`src/rtl/ram_sampler.sv`:
```
// ram_sampler: synchronizes an asynchronous PSRAM bus into mclk, filters
// ram_clk edges against glitches, and presents the bus snapshot taken when
// each accepted edge was first seen.
//
// state     | meaning
// ----------+---------------------------------------------------------
// LOW       | ram_clk settled low, watching for a rising edge
// RISE_PEND | rising edge seen, waiting for it to hold FILTER_LEN samples
// HIGH      | ram_clk settled high, watching for a falling edge
// FALL_PEND | falling edge seen, waiting for it to hold FILTER_LEN samples
module ram_sampler #(
  parameter int unsigned FILTER_LEN = 2
) (
  input  logic        mclk,
  input  logic        reset,
  input  logic [22:0] ram_a,
  input  logic [15:0] ram_d,
  input  logic        ram_oe,
  input  logic        ram_we,
  input  logic        ram_ce1,
  input  logic        ram_ub,
  input  logic        ram_lb,
  input  logic        ram_adv,
  input  logic        ram_ce2,
  input  logic        ram_clk,
  output logic [22:0] filter_a,
  output logic [15:0] filter_d,
  output logic [1:0]  filter_ublb,
  output logic        filter_read,
  output logic        filter_write,
  output logic        filter_addr_latch,
  output logic        filter_strobe,
  output logic [15:0] nfilter_d,
  output logic        nfilter_strobe,
  output logic        err_glitch
);

  typedef struct packed {
    logic [22:0] a;
    logic [15:0] d;
    logic        oe;
    logic        we;
    logic        ce1;
    logic        ub;
    logic        lb;
    logic        adv;
    logic        ce2;
  } bus_t;

  typedef enum logic [1:0] {
    LOW       = 2'd0,
    RISE_PEND = 2'd1,
    HIGH      = 2'd2,
    FALL_PEND = 2'd3
  } state_t;

  // The hold counter records samples already seen at the new level; the
  // current sample is one more, so the edge is accepted once the counter
  // reaches FILTER_LEN-1 with the level still held.
  localparam logic [2:0] CNT_LAST = 3'(FILTER_LEN - 1);

  bus_t       bus_in;
  bus_t       bus_s1;
  bus_t       bus_s;
  bus_t       hold;
  bus_t       src;
  logic       clk_s1;
  logic       s_clk;
  state_t     state;
  state_t     state_nxt;
  logic [2:0] cnt;
  logic [2:0] cnt_nxt;
  logic       snap_load;
  logic       acc_rise;
  logic       acc_fall;
  logic       glitch;
  logic       sel;
  logic       dec_latch;
  logic       dec_write;
  logic       dec_read;

  assign bus_in = {ram_a, ram_d, ram_oe, ram_we, ram_ce1, ram_ub, ram_lb, ram_adv, ram_ce2};

  // Two-flop synchronizer for every asynchronous input.
  always_ff @(posedge mclk) begin
    if (!reset) begin
      bus_s1 <= '0;
      bus_s  <= '0;
      clk_s1 <= 1'b0;
      s_clk  <= 1'b0;
    end else begin
      bus_s1 <= bus_in;
      bus_s  <= bus_s1;
      clk_s1 <= ram_clk;
      s_clk  <= clk_s1;
    end
  end

  // State register, hold counter and first-detection snapshot.
  always_ff @(posedge mclk) begin
    if (!reset) begin
      state <= LOW;
      cnt   <= '0;
      hold  <= '0;
    end else begin
      state <= state_nxt;
      cnt   <= cnt_nxt;
      if (snap_load) hold <= bus_s;
    end
  end

  // Next-state logic: detect, count the hold time, accept or reject.
  always_comb begin
    state_nxt = state;
    cnt_nxt   = cnt;
    snap_load = 1'b0;
    case (state)
      LOW: begin
        if (s_clk) begin
          snap_load = 1'b1;
          if (FILTER_LEN == 1) begin
            state_nxt = HIGH;
            cnt_nxt   = '0;
          end else begin
            state_nxt = RISE_PEND;
            cnt_nxt   = 3'd1;
          end
        end
      end
      RISE_PEND: begin
        if (!s_clk) begin
          state_nxt = LOW;
          cnt_nxt   = '0;
        end else if (cnt == CNT_LAST) begin
          state_nxt = HIGH;
          cnt_nxt   = '0;
        end else begin
          cnt_nxt = cnt + 3'd1;
        end
      end
      HIGH: begin
        if (!s_clk) begin
          snap_load = 1'b1;
          if (FILTER_LEN == 1) begin
            state_nxt = LOW;
            cnt_nxt   = '0;
          end else begin
            state_nxt = FALL_PEND;
            cnt_nxt   = 3'd1;
          end
        end
      end
      FALL_PEND: begin
        if (s_clk) begin
          state_nxt = HIGH;
          cnt_nxt   = '0;
        end else if (cnt == CNT_LAST) begin
          state_nxt = LOW;
          cnt_nxt   = '0;
        end else begin
          cnt_nxt = cnt + 3'd1;
        end
      end
      default: begin
        state_nxt = LOW;
        cnt_nxt   = '0;
      end
    endcase
  end

  // Acceptance/reject events and cycle-type decode of the captured sample.
  // With FILTER_LEN=1 the edge is accepted straight from LOW/HIGH, so the
  // live synchronized bus is the snapshot.
  always_comb begin
    acc_rise = 1'b0;
    acc_fall = 1'b0;
    glitch   = 1'b0;
    src      = (state == RISE_PEND || state == FALL_PEND) ? hold : bus_s;
    case (state)
      LOW:       acc_rise = s_clk && (FILTER_LEN == 1);
      RISE_PEND: begin
        acc_rise = s_clk && (cnt == CNT_LAST);
        glitch   = !s_clk;
      end
      HIGH:      acc_fall = !s_clk && (FILTER_LEN == 1);
      FALL_PEND: begin
        acc_fall = !s_clk && (cnt == CNT_LAST);
        glitch   = s_clk;
      end
      default: ;
    endcase
    sel       = ~src.ce1 & src.ce2;
    dec_latch = sel & ~src.adv;
    dec_write = sel & src.adv & ~src.we;
    dec_read  = sel & src.adv & src.we & ~src.oe;
  end

  // Output registers: update on accepted edges, hold otherwise.
  always_ff @(posedge mclk) begin
    if (!reset) begin
      filter_a          <= '0;
      filter_d          <= '0;
      filter_ublb       <= '0;
      filter_read       <= 1'b0;
      filter_write      <= 1'b0;
      filter_addr_latch <= 1'b0;
      filter_strobe     <= 1'b0;
      nfilter_d         <= '0;
      nfilter_strobe    <= 1'b0;
      err_glitch        <= 1'b0;
    end else begin
      filter_strobe  <= acc_rise;
      nfilter_strobe <= acc_fall;
      err_glitch     <= glitch;
      if (acc_rise) begin
        filter_a          <= src.a;
        filter_d          <= src.d;
        filter_ublb       <= {~src.ub, ~src.lb};
        filter_read       <= dec_read;
        filter_write      <= dec_write;
        filter_addr_latch <= dec_latch;
      end
      if (acc_fall) nfilter_d <= src.d;
    end
  end

endmodule

```
`config.mk`:
```
export PLATFORM = asap7
export DESIGN_NAME = ram_sampler
export DESIGN_NICKNAME = d
export VERILOG_FILES = /design/src/rtl/ram_sampler.sv
export SDC_FILE = /design/constraint.sdc
export NUM_CORES = 1
export LEC_CHECK = 0
export BUFFER_PORTS_ARGS = -buffer_cell BUFx4_ASAP7_75t_R
export CORE_MARGIN = 2.5
export CORE_UTILIZATION = 45
export CORNER = TC
export CTS_BUF_LIST = BUFx4_ASAP7_75t_R
export CTS_CLUSTER_SIZE = 20
export DETAILED_ROUTE_END_ITERATION = 7
export PLACE_DENSITY = 0.72
export SLEW_MARGIN = 20
export SYNTH_ARGS = -nofsm -noshare
export SYNTH_HDL_FRONTEND = slang
export SYNTH_SLANG_ARGS = --single-unit
export TNS_END_PERCENT = 100
```
`constraint.sdc`:
```
# times in ps, capacitances in fF
create_clock -name mclk -period 400 [get_ports mclk]
set_input_delay 80 -clock mclk [delete_from_list [all_inputs] [get_ports mclk]]
set_output_delay 80 -clock mclk [all_outputs]
set_load 5 [all_outputs]
```
### Yosys cells after proc, flatten, opt, wreduce, memory -nomap -nowiden

Cells that the tools add are included.

| storage, ports and cells | value |
|---|---|
| logic and storage cells | 89 |
| input bits | 49 |
| output and inout port bits | 63 |
| register bits after elaboration | 208 |

| cells by class | value |
|---|---|
| reduce and logical (&&, ||, !) cells | 7 |
| bitwise operators | 12 |
| multiplexer cells | 20 |
| equality and inequality tests | 8 |
| add/sub/neg operators | 1 |

Operator list:

| operator | number |
|---|---|
| two-way mux 46 bit | 1 |
| two-way mux 3 bit | 5 |
| two-way mux 2 bit | 6 |
| case mux 3 bit (4 select lines) | 1 |
| case mux 2 bit (4 select lines) | 1 |
| bitwise AND 1 bit | 6 |
| != test 3 bit (second input constant) | 2 |
| inverter 1 bit | 6 |
| == test 2 bit (second input constant) | 2 |
| two-way mux 1 bit | 4 |
| != test 2 bit (second input constant) | 2 |
| case mux 1 bit (2 select lines) | 2 |
| AND reduction 4 bit | 1 |
| adder 3 x 1 -> 3 bit (second input constant) | 1 |
| == test 3 x 1 -> 1 bit (second input constant) | 1 |
| == test 2 x 1 -> 1 bit (second input constant) | 1 |
| logical AND 1 bit | 2 |
| logical NOT 2 bit | 1 |
| AND reduction 2 bit | 1 |
| logical NOT 1 bit | 1 |
| logical OR 1 bit | 1 |

### Logic depth before layout (Yosys ltp)

Gate-level depths: netlist (run 1).

| depth | value |
|---|---|
| word-level depth | 8 |
| mapped depth | 6 |

### Least setup slack after synthesis (run 1)

No wires, ideal clock.

| timing | value |
|---|---|
| path type | flip-flop to flip-flop |
| from | register state[0] |
| to | register nfilter_d[10] |
| arrival | 223.4 ps |
| buffers on the path | 3 |
| stages on the path, launching flop included | 7 |
| slack | 156.3 ps |
| data required time | 379.8 ps |
| library setup time | 20.2 ps |
| cells stage by stage | DFFHQNx1 > BUFx6f > OR4x1 > BUFx6f > NOR2x2 > BUFx2 > OA211x2 |

| between the ends | value |
|---|---|
| word-level cells in the longest chain between the ends | 3 |

RTL lines:

| item | line | source |
|---|---|---|
| start, declared | 69 | `state_t state;` |
| start signal, assigned | 106 | `state <= state_nxt;` |
| == test 2 x 1 -> 1 bit / == test 2 bit (equally long branches) | 178, 179 |  |
| logical OR 1 bit | 178 | `src = (state == RISE_PEND \|\| state == FALL_PEND) ? hold : bus_s;` |
| two-way mux 46 bit | 178 |  |
| end signal, assigned | 223 | `if (acc_fall) nfilter_d <= src.d;` |
| end, declared | 33 | `output logic [15:0] nfilter_d,` |

Several ways; a longest one is shown, not always the timed one.
A chain may end at the register's enable or synchronous reset.

### Worst setup path after layout (run 1)

| timing | value |
|---|---|
| from | register state[0] |
| to | register nfilter_d[13] |

The elaborated chain is that of the path after synthesis.

==> results of run 1 <==
## sequential cells by signal (all words and copies together), names as in the netlist, 3 cells and up
| signal | count |
|---|---|
| bus_s | 46 |
| filter_d | 16 |
| cnt | 3 |
| hold | 46 |
| nfilter_d | 16 |
| filter_a | 23 |
| bus_s1 | 46 |
## per-layer routing
layer  track usage [%]  part of all wire (%)  vias up
M7                   0                     0        -
M6                   0                     0        0
M5                2.41                   6.2        0
M4                3.25                    12      107
M3                9.04                    41      308
M2                12.0                    41     3191
M1                   -                     -     2764
## cells in the final DEF (no fill, tap or decap), types with 4 or more instances in the layout
| cell | count |
|---|---|
| AND2x2 | 68 |
| NAND2x1 | 28 |
| INVx2 | 4 |
| INVx1 | 139 |
| AO21x1 | 29 |
| OA211x2 | 106 |
| DFFHQNx1 | 207 |
| NOR2x1 | 48 |
| OA21x2 | 5 |
| BUFx3 | 9 |
| BUFx4 | 160 |
| OR3x1 | 34 |
| AOI21x1 | 16 |
| OR5x1 | 26 |
## cells by family (layout without fill, tap and decap cells)
family,Yosys count,in the layout,share of synthesized area (%)
xor gates and xnor gates,2,2,0.293
buffers and inverters,204,316,10.1
DFF,208,208,55.4
AOI/OAI and AO/OA,160,160,16.3
and+or+nand+nor,214,214,17.9
## worst reg2reg max path, stage by stage, from the launching register on
cell	delay, ps
DFFHQNx2	95
OR4x1	53
BUFx3	49
NOR2x2	50
OA211x2	42
## worst paths after layout
check,startpoint,endpoint,slack [ps],cells past startpoint
setup / recovery,state[0],nfilter_d[13],97,4
hold / removal,ram_d[14],bus_s1[21],18,2
setup reg to reg,state[0],nfilter_d[13],97,4
hold reg to reg,bus_s1[3],bus_s[3],44,1
## metrics by stage
step                      power, mW  cells  worst slack (ps)  cell area (um^2)
after CTS                      1.15   1014              97.2               126
after global placement        0.753    963              97.7               121
final                          1.15   1014              96.7               126
after floorplan               0.736    788               156               110
after global routing           1.18   1014              85.1               126
after detailed placement      0.753    963              95.8               121
## final cells by class
class,instances,area (um^2)
timing repair buffer,124,12.8
inverter,141,6.20
clock inverter,2,0.117
fill,1191,113
sequential,208,60.7
clock buffer,49,5.00
multi-input combinational,376,37.8
tap,114,3.32
## power by group through the flow
stage / registers [mW] / logic, mW / clock network [mW]
6_report: 0.649 / 0.0830 / 0.418
5_1_grt: 0.650 / 0.0875 / 0.443
4_1_cts: 0.649 / 0.0830 / 0.422
3_5_place_dp: 0.670 / 0.0827 / 0
3_3_place_gp: 0.670 / 0.0823 / 0
2_1_floorplan: 0.669 / 0.0675 / 0
==> results.md, run 1 <==
* Outcome: complete, no violations
* Iter 0 DRT Violations at 260
* Achievable frequency at 3.30 GHz
* Maximum level of the CTS H-tree at 2
* Die height at 20.6 um
* Seq/Total Area, Yosys at 55.4%
* Starting Density at between 40% and 50%
* Switching share of power at 21.7%
* Global-route total usage across every layer at about 5.4%
* Final min period at 303 ps
* Number of core rows at 57
* Period Utilization, post-route at 75.8%
* Remaining antenna violation count at 0
* Comb pwr share at 7.2%
* Pin slew with the least headroom to its limit at approximately 210 ps
* IO Port Bufs at 111
* Average detailed-routed wire length per instance at approximately 1.9 um
* Number of storage elements in the synthesis netlist at 208
* Number of buffers added by the clock tree synthesis step at 36
* Most frequent cell after synthesis: DFFHQNx1
* Total length of routed wires at 1930 um
* Maximum capacitance violations at 0
* Worst relative slew slack at between 30% and 40%
* CP top delay family: simple AND/OR/NAND/NOR gates
* First-pass GRT wire length at ~3000 um
* Cell Pwr Density at 9140 mW/mm^2
* Commonest cells in the netlist: 208 x DFFHQNx1, 140 x INVx1, 106 x OA211x2, 68 x AND2x2, 59 x BUFx2
* Synth async-reset ratio at 0%
* Tightest hold margin at roughly 18 ps
* Setup Crit Path Kind: flip-flop to flip-flop
* Setup tns final at 0 ps
* Switching power at 0.249 mW
* Placed wire-length estimate at ~1300 um
* Clock edge transition at the registers on the reported setup and hold paths at 19 ps
* Worst skew pair latency at 88 ps
* Fraction of power consumed by sequential logic at 56.5%
* Yosys warning count at 1
* Req. time, crit path at between 400 and 500 ps
* Buffers and inverters on the worst path at 1
* Count of hold buffers inserted by post-cts repair at 0
* Slowest cell on the critical path: DFFHQNx2
* Arrival time at the worst endpoint at ~380 ps
* Share of total power in the clock network at 36.3%
* Endpoint type of the worst setup path: flip-flop
* Post-route DRC violation count at 0
* Synthesized area at approximately 110 um^2
* Number of buffers between clock root and the deepest sink at 3
* Yosys top cell by area: DFFHQNx1
* Overflow left after global routing at 0
* Total number of nets in the final design at between 900 and 1,000
* Clock root buffer master: BUFx4
* Routability cong. at 0.522
* Stage delay of the slowest cell on the critical path at 95 ps
* Via count at 6,370
* Clock Sink Count at 208
* Vias per Instance at 6.28
* Utilization after layout at 52.6%
* Synthesized area per cell at 0.139 um^2
* Setup crit start kind: flip-flop
* Synthesized Nets at 837
* Length of the first detailed-routing pass in iterations at 4
* Area delta synth->final at 14.9%
* Number of global-route vias before repair at 5,918
* M3 WL post-DR at 793 um
* Cell leakage power at 120 nW
* Maximum VDD drop at 2.91 mV
* Yosys cell types at 24
* Leading post-synthesis cells by cell area: DFFHQNx1 55%, OA211x2 11%, INVx1 5.6%
* Synth Flop Type: DFFHQNx1
* Setup repair after global routing missed its margin: false
* Hold crit path type: input port to flip-flop
* Endpoints failing hold at 0
* Die area at around 420 um^2
* Max-slew violation count at 0
* Post-CTS setup-driven buffer insertion count at 0
* Critical path peak fanout at 38
* Number of diodes at 0
* Die W at 20.6 um
* Clock Skew at 5.32 ps
* Pin count of the biggest net entering global routing at approximately 160
* Area of the core region at 239 um^2
* Synthesized instance count at 788
* Clock tree from TritonCTS: done
* Wire length on M4 at 231 um
* Ports at 112
* M2 Routed Length at 787 um
* Final setup violation count at 0
* Cell Chain, Critical Path: OR4x1, BUFx3, NOR2x2, OA211x2
* Internal power summed over all cells at approximately 0.9 mW
* Post-cts repair resize count at 0
* Proportion of layout cells with a drive suffix above 1 at between 40% and 50%
* Fraction of post-synthesis cell area in the top cell type by area at between 50 and 60%
Note: power is estimated with default switching activity, not from simulation.
==> run 2: changes to the inputs <==
==> constraint.sdc (replaced) <==
# times in ps, capacitances in fF
create_clock -name mclk -period 280 [get_ports mclk]
set_input_delay 56 -clock mclk [delete_from_list [all_inputs] [get_ports mclk]]
set_output_delay 56 -clock mclk [all_outputs]
set_load 5 [all_outputs]
==> run 2 against run 1 <==
  * Cell area grew 3.6%
  * Power grew 46%
  * Cell count grew 6.0%
  * Non-clock buffer count grew 53
  * Hold slack lost 8.9 ps
  * Via count grew 7.7%
  * Critical endpoint is now hold[11]
  * Sequential power grew 43%
==> results.md, run 2 (synthesized netlist as in run 1, its figures left out) <==
* Global-route total usage across every layer at 5.70%
* Wire length on M4 at between 200 and 250 um
* Maximum VDD drop at between 4 and 5 mV
* Stage delay of the slowest cell on the critical path at between 60 and 70 ps
* Clock Sink Count at 208
* Setup tns final at 0 ps
* Endpoints failing hold at 0
* Most frequent standard cell in the layout excluding fill and tap cells: DFFHQNx1
* Clock root buffer master: BUFx4
* Area of the core region at ~240 um^2
* Cell leakage power at about 120 nW
* Setup slack after layout at 11.4 ps
* Area delta synth->final at 19.1%
* Final setup violation count at 0
* Number of core rows at 57
* Commonest cells after routing, fill and taps aside: 207 x DFFHQNx1, 160 x BUFx4, 139 x INVx1, 106 x OA211x2, 68 x AND2x2
* Register cell area after layout at 60.7 um^2
* Maximum level of the CTS H-tree at 2
* First-pass GRT wire length at 3230 um
* Remaining antenna violation count at 0
* Number of buffers added by the clock tree synthesis step at 35
* Maximum capacitance violations at 0
* Setup crit start kind: flip-flop
* Starting Density at a little under half
* Multi-input logic area at between 30 and 40 um^2
* Critical path peak fanout at 77
* Achievable frequency at 3.72 GHz
* Final min period at 269 ps
* Number of inserted filler cells in the final layout at around 1,200
* Post-placement worst setup slack at ~5.3 ps
* Pin count of the biggest net entering global routing at 78
* Clock edge transition at the registers on the reported setup and hold paths at 19 ps
* Period Utilization, post-route at 95.9%
* Max-slew violation count at 0
* Setup repair after global routing missed its margin: false
* Vias per Instance at 6.38
* M3 WL post-DR at 853 um
* Die height at 20.6 um
* Iter 0 DRT Violations at 249
* Post-route DRC violation count at 0
* Outcome: complete, no violations
* Total length of routed wires at 2040 um
* Post-CTS setup-driven buffer insertion count at 0
* Placed wire-length estimate at 1390 um
* Die W at 20.6 um
* Via count at 6,862
* Clock tree from TritonCTS: done
* Die area at about 420 um^2
* Number of diodes at 0
* Ports at around 110
* Overflow left after global routing at 0
* Clock Skew at 6.09 ps
* Cell Pwr Density at 12,900 mW/mm^2
* Setup Crit Path Kind: flip-flop to flip-flop
* M2 Routed Length at 836 um
* Top flop regs: bus_s1: 46 flops, bus_s: 46 flops, hold: 46 flops
* CP top delay family: buffers and inverters
* Average detailed-routed wire length per instance at 1.89 um
* Number of global-route vias before repair at 6,418
* Number of buffers between clock root and the deepest sink at 3
* Req. time, crit path at 362 ps
* Length of the first detailed-routing pass in iterations at 3
* Total number of nets in the final design at 988
* Proportion of layout cells with a drive suffix above 1 at 44.0%
* Most frequent cell on the critical path: NAND2x1
* Cell Chain, Critical Path: BUFx10, NAND2x1, BUFx6f, NAND2x1, OA211x2
* Endpoint type of the worst setup path: flip-flop
* Pin slew with the least headroom to its limit at roughly 150 ps
* Arrival time at the worst endpoint at ~350 ps
* Hold crit path type: input port to flip-flop
* Buffers and inverters on the worst path at 2
* Routability cong. at 0.542
* Slowest cell on the critical path: DFFHQNx2
* Worst skew pair latency at 90 ps
* IO Port Bufs at 111
* Worst relative slew slack at between 50% and 60%
[run 2: per-stage QoR]
step / instances / hold slack [ps] / total power [mW] / utilization, % / cell area [um^2]
floorplan: 788 / 48.9 / 1.05 / - / 110
global placement: 968 / 49.2 / 1.08 / 50.7 / 121
detailed placement: 968 / 49.1 / 1.08 / 50.7 / 121
CTS: 1075 / 4.85 / 1.69 / 54.5 / 130
global route: 1075 / 2.08 / 1.72 / 54.5 / 130
finish: 1075 / 8.65 / 1.68 / 54.5 / 130
[run 2: layout make-up]
type                            instances  share of cell area, %
Multi-Input combinational cell        376                   29.0
Timing Repair Buffer                  177                   12.9
Clock buffer                           49                   3.83
Sequential cell                       208                   46.5
Clock inverter                         10                  0.447
Tap cell                              114                   2.55
Inverter                              141                   4.76
[run 2: per-layer routing]
metal	GRT usage [%]	vias to the layer above	share of wire, %
M1	-	2877	-
M2	13.1	3502	41
M3	9.79	376	42
M4	2.77	107	11
M5	2.49	0	5.9
M6	0	0	0
M7	0	-	0
[run 2: path summary, 6_finish.rpt]
kind / start / to / slack (ps) / cells after the start
max: state[0] / hold[11] / 11 / 5
min: ram_oe / bus_s1[6] / 9 / 3
max reg2reg: state[0] / hold[11] / 11 / 5
min reg2reg: bus_s1[17] / bus_s[17] / 45 / 1
[run 2: power breakdown]
group	leakage, nW	total (mW)	internal (mW)	switching [mW]
registers	46.4	0.926	0.911	0.0151
logic	72.1	0.132	0.0721	0.0599
clock network	6.36	0.622	0.319	0.303
total	125	1.68	1.30	0.378
[run 2: worst register-to-register path, stage by stage, from the launching register on]
cell,delay (ps)
DFFHQNx2,63
BUFx10,41
NAND2x1,45
BUFx6f,39
NAND2x1,34
OA211x2,38
[run 2: repair_timing]
action | CTS | global route
gates resized for setup | 0 | 1
endpoints found under the setup margin | 0 | 29
hold buffers | 48 | 0
hold endpoints to repair | 48 | 0
